## config.mk

```make
export PLATFORM = ihp-sg13g2
export DESIGN_NAME = fifo_to_lanes_distributor
export DESIGN_NICKNAME = d
export VERILOG_FILES = /design/src/rtl/fifo_to_lanes_distributor.sv
export SDC_FILE = /design/constraint.sdc
export NUM_CORES = 1
export LEC_CHECK = 0
export BUFFER_PORTS_ARGS = -buffer_cell sg13g2_buf_4
export CORE_MARGIN = 17
export CORE_UTILIZATION = 52
export CTS_CLUSTER_SIZE = 7
export DETAILED_ROUTE_END_ITERATION = 7
export GPL_ROUTABILITY_DRIVEN = 0
export PLACE_DENSITY = 0.87
export SLEW_MARGIN = 0
export SYNTH_ARGS = -nofsm -noshare
export SYNTH_HDL_FRONTEND = slang
export SYNTH_SLANG_ARGS = --single-unit
```

## constraint.sdc

```tcl
create_clock -name clk -period 1.8 [get_ports clk]
set_clock_uncertainty 0.05 [all_clocks]
set_input_delay 0.27 -clock clk [delete_from_list [all_inputs] [get_ports clk]]
set_output_delay 0.27 -clock clk [all_outputs]
set_load 0.01 [all_outputs]
```

## src/rtl/fifo_to_lanes_distributor.sv

```systemverilog
//------------------------------------------------------------------------------
// Module   : fifo_to_lanes_distributor
// Brief    : Pops words from a show-ahead FIFO and fans their bytes out to up to
//            LANES lanes, framing each burst with per-lane start/finish strobes.
// Revision : 1.0
//------------------------------------------------------------------------------
`default_nettype none

module fifo_to_lanes_distributor #(
  parameter int LANES = 4,
  parameter int TMO_W = 16
) (
  input  logic                 clk,
  input  logic                 rst_n,
  input  logic [8*LANES-1:0]   fifo_data,
  input  logic                 fifo_empty,
  output logic                 fifo_read,
  input  logic                 mode_lp_in,
  input  logic [2:0]           lanes_cfg,
  input  logic [TMO_W-1:0]     p2p_timeout,
  input  logic                 err_clr,
  input  logic [LANES-1:0]     data_rqst,
  output logic [LANES-1:0]     start_rqst,
  output logic [LANES-1:0]     fin_rqst,
  output logic [8*LANES-1:0]   inp_data,
  output logic                 mode_lp,
  output logic                 busy,
  output logic                 err_desync,
  output logic [15:0]          pkt_cnt
);

  typedef enum logic [1:0] {
    ST_IDLE   = 2'd0,
    ST_START  = 2'd1,
    ST_ACTIVE = 2'd2,
    ST_FINISH = 2'd3
  } state_t;

  localparam logic [2:0] MAX_LANES = 3'(LANES);

  state_t             state_q;
  logic [LANES-1:0]   act_mask_q;
  logic [LANES-1:0]   start_q;
  logic [LANES-1:0]   fin_q;
  logic [8*LANES-1:0] data_q;
  logic               mode_q;
  logic               err_q;
  logic [TMO_W-1:0]   tmo_q;
  logic [15:0]        pkt_q;

  logic [2:0]         w_lanes_eff;
  logic [LANES-1:0]   w_cfg_mask;
  logic [LANES-1:0]   w_load_mask;
  logic [LANES-1:0]   w_req_act;
  logic [8*LANES-1:0] w_load_data;
  logic               w_fifo_avail;
  logic               w_in_active;
  logic               w_all_rqst;
  logic               w_desync;
  logic               w_pop;

  assign w_lanes_eff = (lanes_cfg == 3'd0)     ? 3'd1 :
                       (lanes_cfg > MAX_LANES) ? MAX_LANES : lanes_cfg;

  // A new packet takes its lane set from lanes_cfg; later words reuse the latched set.
  assign w_load_mask = (state_q == ST_IDLE) ? w_cfg_mask : act_mask_q;

  for (genvar k = 0; k < LANES; k++) begin : g_lane
    assign w_cfg_mask[k]          = (3'(k) < w_lanes_eff);
    assign w_load_data[8*k +: 8]  = fifo_data[8*k +: 8] & {8{w_load_mask[k]}};
  end

  assign w_fifo_avail = !fifo_empty && (tmo_q == '0);
  assign w_in_active  = (state_q == ST_ACTIVE);
  assign w_req_act    = data_rqst & act_mask_q;
  assign w_all_rqst   = (w_req_act == act_mask_q);
  assign w_desync     = w_in_active && (|w_req_act) && !w_all_rqst;

  // Show-ahead pop is combinational; gated by rst_n so it is quiet during reset.
  assign w_pop = rst_n && w_fifo_avail &&
                 ((state_q == ST_IDLE) || (w_in_active && w_all_rqst));

  always_ff @(posedge clk or negedge rst_n) begin
    if (!rst_n) begin
      state_q    <= ST_IDLE;
      act_mask_q <= '0;
      start_q    <= '0;
      fin_q      <= '0;
      data_q     <= '0;
      mode_q     <= 1'b0;
      err_q      <= 1'b0;
      tmo_q      <= '0;
      pkt_q      <= '0;
    end else begin
      start_q <= '0;
      fin_q   <= '0;

      if (state_q == ST_FINISH) begin
        tmo_q <= p2p_timeout;
      end else if (tmo_q != '0) begin
        tmo_q <= tmo_q - TMO_W'(1);
      end

      if (w_desync) begin
        err_q <= 1'b1;
      end else if (err_clr) begin
        err_q <= 1'b0;
      end

      if (w_pop) begin
        data_q <= w_load_data;
        mode_q <= mode_lp_in;
      end

      case (state_q)
        ST_IDLE: begin
          if (w_fifo_avail) begin
            act_mask_q <= w_cfg_mask;
            start_q    <= w_cfg_mask;
            state_q    <= ST_START;
          end
        end
        ST_START: begin
          state_q <= ST_ACTIVE;
        end
        ST_ACTIVE: begin
          if (w_all_rqst && fifo_empty) begin
            fin_q   <= act_mask_q;
            state_q <= ST_FINISH;
          end
        end
        ST_FINISH: begin
          pkt_q   <= pkt_q + 16'd1;
          state_q <= ST_IDLE;
        end
        default: state_q <= ST_IDLE;
      endcase
    end
  end

  assign fifo_read  = w_pop;
  assign start_rqst = start_q;
  assign fin_rqst   = fin_q;
  assign inp_data   = data_q;
  assign mode_lp    = mode_q;
  assign busy       = (state_q != ST_IDLE) || (tmo_q != '0);
  assign err_desync = err_q;
  assign pkt_cnt    = pkt_q;

endmodule

`default_nettype wire

```

==> metrics, run 1 <==
CORE AREA=12,310 µm²; grt Metal4 use=0; worst vdd ir=3.848 mV; initial antenna violation count=0; relative slew slack=0.8615; H-tree Lvls=4; grt total ovfl=0; total die area=21,520 µm²; Worst Tran Pin Value=0.3473 ns; pwr/cell area=414.0 nW/µm²; Metal3 usage in global routing=0.1193; CP cell instances=nor3_2 -> and4_2 -> and3_1 -> and4_1 -> buf_4; DP Worst Slack=0.1234 ns; DRT Pass-1 Iters=4; Final Critical Period=1.673 ns; wire per inst=27.33 µm; syn avg cell area=20.70 µm²; CTS buffer count=17; # Taps=0; vias post-DR=2,710; vias in the first global route=2,923; sequential share of the synthesized area=0.5936; crit path DAT=1.35 ns; Req. time, crit path=1.48 ns; Hold Fails Final Rpt=0; Synth Instances=319; CP max-delay cell=and4_2; Final Non-Filler Cells=470; total area of sequential cells=3919 µm²; total number of yosys warnings=1; DR iter-0 viols=104; type of origin of the critical path=register; fmax=0.5976 GHz; Final nets=532; I/O Pins=120; status=complete, but fails checks; first-pass GRT wire length=19,940 µm; gr busiest metal=Metal2; Final WS setup=0.1266 ns; P_leak=297.7 nW; Cell Area, Synth=6603 µm²; Metal2 Resource Use GR=0.2290; origin of the critical flop-to-flop path=tmo_q[8]; Hold Path Class=input port to register; largest net degree at the start of global routing=17; Clock Tree Root=buf_4; n_diodes=0; DRT Wirelength=12,850 µm; total track usage=0.08374; Clock Tree Buf Depth=2; clk slew on worst S/H paths=0.03 ns; Chip Width=146.7 µm; Area Overhead vs Synth=33.06%; clock latency on the worst-skew pair=0.33 ns; share of cells above drive strength 1=0.3021; element type at the critical path end=output pin; fin crit share=0.9297; PortBufs=119; Die Span Y=146.7 µm; unrepaired setup endpoints after global routing=false; setup TNS=0 ns; Slew Limit Fails=0; Setup-failing EPs final=0; max-fanout violation count=1; post-synth net total=379; hpwl dp=10,560 µm; #FFs+latches synth=80; crit path kind=register to output pin; CTS tree=built; area share of the largest cell type after synthesis=0.5936; Num Clock Sinks=80; max cap viols=0; crit-path max cell delay=0.22 ns; starting density of the core=0.5363; worst hold start=p2p_timeout[8]; vias per inst=5.766; failing checks=max-fanout violations; multi-input logic area=2509 µm²; DRT antenna net count=0; dpl cells=452; cell row count=29; CP Max Fanout=4; cell taking the most area after synthesis=dfrbpq_1; crit path from=tmo_q[8]; fill count=522; top cells by area, synth=dfrbpq_1, mux2_1, and2_1, xnor2_1, nand2_1; Distinct cells, synth=27; DRC Markers=0
final timing paths:
check | to | slack [ns] | cells past startpoint
max in group asynchronous | pkt_cnt[0] | 0.83 | 4
min reg2reg | pkt_cnt[5] | 0.24 | 1
min in group asynchronous | start_rqst[3] | 0.09 | 1
max | fifo_read | 0.13 | 5
min | tmo_q[8] | 0.04 | 3
max reg2reg | inp_data[5] | 0.25 | 7
critical path: cells and delay by family, from the launching register on:
family / cells / cell delay (ns)
and+or+nand+nor: 4 / 0.72
DFF: 1 / 0.20
buffers and inverters: 1 / 0.10
synthesized netlist by cell type:
| master | n |
|---|---|
| and2_1 | 33 |
| nor2b_1 | 15 |
| nor4_2 | 1 |
| xor2_1 | 6 |
| a21oi_1 | 7 |
| and3_1 | 2 |
| or2_1 | 1 |
| nor4_1 | 2 |
| nand3_1 | 7 |
| and4_2 | 1 |
| buf_8 | 3 |
| a22oi_1 | 3 |
| mux2_1 | 39 |
| inv_1 | 7 |
| nand3b_1 | 2 |
| nand2_1 | 23 |
| nor2_1 | 14 |
| buf_1 | 7 |
| dfrbpq_1 | 80 |
| nor3_1 | 12 |
| a21o_1 | 6 |
| and4_1 | 2 |
| xnor2_1 | 17 |
| o21ai_1 | 15 |
| buf_4 | 2 |
| nand4_1 | 6 |
| nand2b_1 | 6 |
layout make-up:
cell class                 count  area share
sequential                    80      0.4461
multi-input combinational    220      0.2856
timing repair buffer         146      0.2193
clock buffer                  17     0.04461
inverter                       7    0.004337
logic make-up after synthesis:
| family | count (synthesis) | synth area share |
|---|---|---|
| xor gates and xnor gates | 23 | 0.05056 |
| muxes | 39 | 0.1072 |
| AOI/OAI and AO/OA | 31 | 0.04670 |
| buffers and inverters | 19 | 0.02858 |
| DFF | 80 | 0.5936 |
| and+or+nand+nor | 127 | 0.1734 |
cells in the final DEF, fill, tap and decap left out, types with 3 or more instances in the layout:
master,count
inv_1,7
buf_1,25
and2_1,33
nor2_1,14
nor3_1,10
a21oi_1,7
buf_4,120
nor2b_1,15
nand2b_1,6
mux2_1,39
buf_8,16
xor2_1,6
nand2_1,23
o21ai_1,15
dfrbpq_1,80
a21o_1,6
nand4_1,6
a22oi_1,3
nand3_1,7
xnor2_1,17
report_power, final:
group,internal [mW],switching (mW)
logic,0.0895,0.0542
registers,2.39,0.00726
clock network,0.669,0.431
repair_timing:
item,in CTS,in global routing
resized for setup,1,1
pin swaps,0,1
endpoints found under the setup margin,1,1
setup buffers,0,1
hold buffers,0,0
gates cloned,0,0
flip-flops by register name (all words and copies together) (netlist names):
signal,count
err_desync,1
inp_data,32
mode_lp,1
pkt_cnt,16
fin_rqst,4
tmo_q,16
start_rqst,4
act_mask_q,4
state_q,2
through the flow:
step	total power, mW	utilization	cell area [µm²]	hold slack [ns]
after floorplan	2.453	-	6603	0.2356
after global placement	2.556	0.6799	8372	0.2248
after detailed placement	2.560	0.6799	8372	0.2408
after CTS	3.662	0.7123	8771	0.03100
after global routing	3.751	0.7135	8785	0.01946
final	3.637	0.7135	8785	0.04442
metal layers:
layer	vias up	wire (µm)
Metal1	1456	-
Metal2	1204	7451
Metal3	50	5175
Metal4	0	219
Metal5	-	0
No activity file was read; power rests on OpenSTA's default activity.
==> run 2, diff against run 1 <==
--- a/config.mk
+++ b/config.mk
@@ -5,9 +5,12 @@
 export SDC_FILE = /design/constraint.sdc
 export NUM_CORES = 1
 export LEC_CHECK = 0
+export ABC_AREA = 1
 export BUFFER_PORTS_ARGS = -buffer_cell sg13g2_buf_4
+export CELL_PAD_IN_SITES_DETAIL_PLACEMENT = 0
+export CELL_PAD_IN_SITES_GLOBAL_PLACEMENT = 1
 export CORE_MARGIN = 17
-export CORE_UTILIZATION = 52
+export CORE_UTILIZATION = 41
 export CTS_CLUSTER_SIZE = 7
 export DETAILED_ROUTE_END_ITERATION = 7
 export GPL_ROUTABILITY_DRIVEN = 0
==> run 2 against run 1 <==
  * The flow finishes with violations (max-fanout violations, negative setup slack)
  * Total power down 0.54%
  * Sequential share of layout area down 3.2 points
  * Sequential power about the same
  * Global-route usage down 0.62 points
  * Critical endpoint unchanged
  * Largest power group unchanged
  * Highest routed layer unchanged
==> metrics, run 2 <==
vias in the first global route=3,606; max cap viols=0; CTS buffer count=17; I/O Pins=120; DP Area=8787 µm²; H-tree Lvls=4; crit path kind=register to output pin; worst vdd ir=6.018 mV; wire per inst=23.58 µm; max-fanout violation count=1; Hold Path Class=input port to register; relative slew slack=0.8501; Clock Tree Root=buf_4; Clock Tree Buf Depth=2; max FFs per register=32; P_leak=482.4 nW; area share of the largest cell type after synthesis=0.5680; Worst Tran Pin Value=0.3758 ns; top cells by area, synth=dfrbpq_1, nand2_1, nor2b_1, nand3_1, inv_1; Hold Fails Final Rpt=0; Chip Width=163.7 µm; hpwl dp=11,570 µm; fill count=877; Die Span Y=163.7 µm; Setup-failing EPs final=13; DRC Markers=0; CTS tree=built; commonest non-fill, non-tap cell in the layout=buf_4; starting density of the core=0.4284; Final Critical Period=1.902 ns; syn avg cell area=15.90 µm²; Compound-Gate Fraction of Synth Area=0.06099; total die area=26,810 µm²; fin crit share=1.057; total number of yosys warnings=1; DRT Pass-1 Iters=4; total track usage=0.07753; element type at the critical path end=output pin; Synth Instances=434; Area Overhead vs Synth=37.26%; Slew Limit Fails=0; type of origin of the critical path=register; unrepaired setup endpoints after global routing=true; initial antenna violation count=0; Final Non-Filler Cells=624; DRT antenna net count=0; Synth top cells by count=nand2_1, dfrbpq_1, nor2b_1; hold depth=3; post-synthesis xor/xnor area fraction=0.01683; Distinct cells, synth=23; commonest cells after routing, fill and taps aside=buf_4, nand2_1, dfrbpq_1; Synth Flop Type=dfrbpq_1; Final nets=686; post-route cell area=9471 µm²; DRT Wirelength=14,720 µm; fmax=0.5258 GHz; Final WS setup=-0.1020 ns; dpl cells=581; post-synth net total=494; most common cell in the synthesized netlist=nand2_1; vias per inst=5.417; #FFs+latches synth=80; Num Clock Sinks=80; # Taps=0; r2r worst-path depth=23; crit path DAT=1.58 ns; clock latency on the worst-skew pair=0.33 ns; Cell Area, Synth=6900 µm²; largest net degree at the start of global routing=17; CORE AREA=16,110 µm²; PortBufs=119; main combinational cell family by area after synthesis=simple AND/OR/NAND/NOR gates; Req. time, crit path=1.48 ns; failing checks=max-fanout violations, negative setup slack; vias post-DR=3,380; status=complete, but fails checks; share of cells above drive strength 1=0.2612; cell taking the most area after synthesis=dfrbpq_1; clk slew on worst S/H paths=0.03 ns; hold_buf cts=0; sequential share of the synthesized area=0.5680; cell row count=33; DR iter-0 viols=174; pwr/cell area=381.9 nW/µm²; simple-gate area share of the yosys netlist=0.2940; WHS=0.06703 ns; grt total ovfl=0; post-synthesis mux area share=0; n_diodes=0; first-pass GRT wire length=23,350 µm; DP Worst Slack=0.02334 ns; CP Max Fanout=2
==> run 2: kinds of logic (layout without fill, tap and decap cells) <==
family	after synthesis	after routing
AOI/OAI and AO/OA	45	45
xor gates and xnor gates	8	8
DFF	80	80
and+or+nand+nor	245	245
buffers and inverters	56	246
==> run 2: worst paths after layout <==
check                               start             to  slack, ns
setup / recovery                 tmo_q[1]      fifo_read      -0.10
hold / removal             p2p_timeout[3]       tmo_q[3]       0.07
setup reg to reg                 tmo_q[1]       tmo_q[3]      -0.08
hold reg to reg              inp_data[31]   inp_data[31]       0.24
max in group asynchronous           rst_n  act_mask_q[0]       0.89
min in group asynchronous           rst_n   inp_data[13]       0.09
==> run 2: critical path, stage by stage (launching register included) <==
cell,delay (ns)
dfrbpq_2,0.19
nor2_2,0.06
nand4_1,0.13
nor3_2,0.10
nand3_1,0.13
nor3_2,0.11
nand3_1,0.12
nor2_2,0.09
nand3_1,0.12
buf_8,0.12
inv_8,0.02
buf_8,0.06
==> run 2: per-stage QoR <==
stage | TNS, ns | utilization | total power [mW]
after CTS | -2.421 | 0.5842 | 3.648
after global placement | 0 | 0.5456 | 2.536
after global routing | -3.563 | 0.5880 | 3.732
after detailed placement | 0 | 0.5456 | 2.537
final | -0.3722 | 0.5880 | 3.617
after floorplan | 0 | - | 2.434
==> run 2: per-layer routing <==
metal   track usage  share of wire  routed length (µm)  vias to the layer above
Metal5            0              0                   0                        -
Metal4    0.0006829          0.019                 273                        0
Metal3       0.1253           0.45                6691                       68
Metal2       0.1912           0.53                7752                     1476
Metal1            -              -                   -                     1836
==> run 2: where the power goes <==
part	internal, mW	switching, mW
Sequential	2.37	0.00120
Clock	0.668	0.434
Combinational	0.0848	0.0583
==> run 2: final cells by class <==
class                   count  area [µm²]  share of cell area
flip-flops and latches     80        3925              0.4144
multi-input cells         298        2587              0.2732
repair buffers            189        2333              0.2464
clock buffers              17       391.9             0.04138
inverters                  40       234.1             0.02471
==> run 2: repair_timing <==
item	4_1_cts	5_1_grt
endpoints found under the setup margin	2	50
hold endpoints to repair	0	0
gates resized for setup	11	10
pin swaps	10	11
setup buffers	27	6
==> run 3, diff against run 2 <==
--- a/config.mk
+++ b/config.mk
@@ -10,11 +10,12 @@
 export CELL_PAD_IN_SITES_DETAIL_PLACEMENT = 0
 export CELL_PAD_IN_SITES_GLOBAL_PLACEMENT = 1
 export CORE_MARGIN = 17
-export CORE_UTILIZATION = 41
+export CORE_UTILIZATION = 42
+export CTS_BUF_LIST = sg13g2_buf_8
 export CTS_CLUSTER_SIZE = 7
 export DETAILED_ROUTE_END_ITERATION = 7
 export GPL_ROUTABILITY_DRIVEN = 0
-export PLACE_DENSITY = 0.87
+export PLACE_DENSITY = 0.89
 export SLEW_MARGIN = 0
 export SYNTH_ARGS = -nofsm -noshare
 export SYNTH_HDL_FRONTEND = slang
==> run 3 against run 2 <==
  * The flow finishes with violations (max-fanout violations)
  * Global-route usage decreased by 0.12 points
  * Cell count decreased by 1.9%
  * Total power up 0.73%
  * Clock power hardly changed
  * Critical path depth fell by 1
  * Largest cell class unchanged
  * Largest power group unchanged
  * Sequential share of layout area is 0.45 points higher
  * Wire length down 3.3%
  * Register-to-register slack improved by 0.15 ns
  * First-iteration DRC count is 16% higher
  * Worst setup slack better by 0.12 ns
==> metrics, run 3 (synthesis gave the netlist of run 2 again) <==
Final nets=674; commonest non-fill, non-tap cell in the layout=buf_4; Setup-failing EPs final=0; vias per inst=5.327; commonest cells after routing, fill and taps aside=buf_4, nand2_1, dfrbpq_1; DRT antenna net count=0; pwr/cell area=389.3 nW/µm²; crit path kind=register to output pin; crit-path max cell delay=0.19 ns; wire per inst=23.25 µm; # Taps=0; status=complete, but fails checks; setup TNS=0 ns; total track usage=0.07630; worst vdd ir=9.643 mV; Worst Tran Pin Value=0.3766 ns; Final Critical Period=1.782 ns; Hold Fails Final Rpt=0; max cap viols=0; CP Max Fanout=3; Slew Limit Fails=0; fmax=0.5611 GHz; clk slew on worst S/H paths=0.03 ns; DR iter-0 viols=201; largest net degree at the start of global routing=17; hpwl dp=11,450 µm; Area Overhead vs Synth=35.66%; CP cell instances=nor2_2 -> nand4_1 -> nor3_2 -> nand3_1 -> nor3_2 -> nand3_1 -> nor2_2 -> nand3_1 -> inv_2 -> buf_8; Clock Tree Buf Depth=2; failing checks=max-fanout violations; Clock Tree Root=buf_8; fin crit share=0.9901; n_diodes=0; max FFs per register=32; DP Worst Slack=-0.001464 ns; CTS buffer count=17; hold_buf cts=0; clock latency on the worst-skew pair=0.22 ns; first-pass GRT wire length=22,770 µm; Die Span Y=162.2 µm; CP max-delay cell=dfrbpq_2; most frequent CP cell=nand3_1; unrepaired setup endpoints after global routing=true; fill count=839; type of origin of the critical path=register; PortBufs=119; crit path DAT=1.46 ns; Final WS setup=0.01780 ns; DRC Markers=0; vias post-DR=3,260; Chip Width=162.2 µm; grt total ovfl=0; share of cells above drive strength 1=0.2582; I/O Pins=120; Req. time, crit path=1.48 ns; total die area=26,300 µm²; max-fanout violation count=1; Hold Path Class=input port to register; H-tree Lvls=4; CTS tree=built; vias in the first global route=3,525; cell row count=33; initial antenna violation count=0; element type at the critical path end=output pin; CORE AREA=15,930 µm²; DRT Pass-1 Iters=4; relative slew slack=0.8498; starting density of the core=0.4332; DRT Wirelength=14,230 µm; P_leak=480.9 nW; Num Clock Sinks=80
## run 3: final timing paths
check                      depth (start not counted)      startpoint             to  slack [ns]
setup / recovery                                  10        tmo_q[0]      fifo_read        0.02
hold / removal                                     3  p2p_timeout[3]       tmo_q[3]        0.16
setup reg to reg                                  12        tmo_q[0]    inp_data[6]        0.07
hold reg to reg                                    2    inp_data[14]   inp_data[14]        0.24
max in group asynchronous                          4           rst_n  act_mask_q[2]        0.76
min in group asynchronous                          1           rst_n   inp_data[31]        0.20
## run 3: area by class of cell
class                      instances  area [µm²]  area share
clock buffer                      17       401.0     0.04284
inverter                          40       221.4     0.02365
multi-input combinational        298        2587      0.2764
sequential                        80        3921      0.4189
timing repair buffer             177        2230      0.2382
## run 3: where the power goes
group	internal, mW	switching (mW)
Clock	0.686	0.440
Combinational	0.0852	0.0589
Sequential	2.37	0.00116
Total	3.14	0.500
## run 3: critical path, delay by kind of cell, from the launching register on
family,cells,cell delay (ns)
AND/OR/NAND/NOR,8,0.91
flip-flops,1,0.19
buffers and inverters,2,0.15
## run 3: layer usage
layer / up-vias / global-route usage / wire length [µm]
Metal1: 1813 / - / -
Metal2: 1407 / 0.1899 / 7633
Metal3: 40 / 0.1227 / 6402
Metal4: 0 / 0 / 193
Metal5: - / 0 / 0
## run 3: per-stage QoR
step | hold WS [ns] | instance area (µm²) | power (mW) | std cells | util
finish | 0.1639 | 9360 | 3.644 | 612 | 0.5877
floorplan | 0.2251 | 6900 | 2.434 | 434 | -
global placement | 0.2279 | 8791 | 2.536 | 582 | 0.5519
CTS | 0.1575 | 9302 | 3.668 | 609 | 0.5841
global route | 0.1451 | 9360 | 3.751 | 612 | 0.5877
detailed placement | 0.2342 | 8791 | 2.538 | 582 | 0.5519
## run 3: what timing repair did
action,in CTS,in global routing
resized for setup,12,6
pin swaps,9,14
endpoints found under the setup margin,3,60
setup buffers,11,7
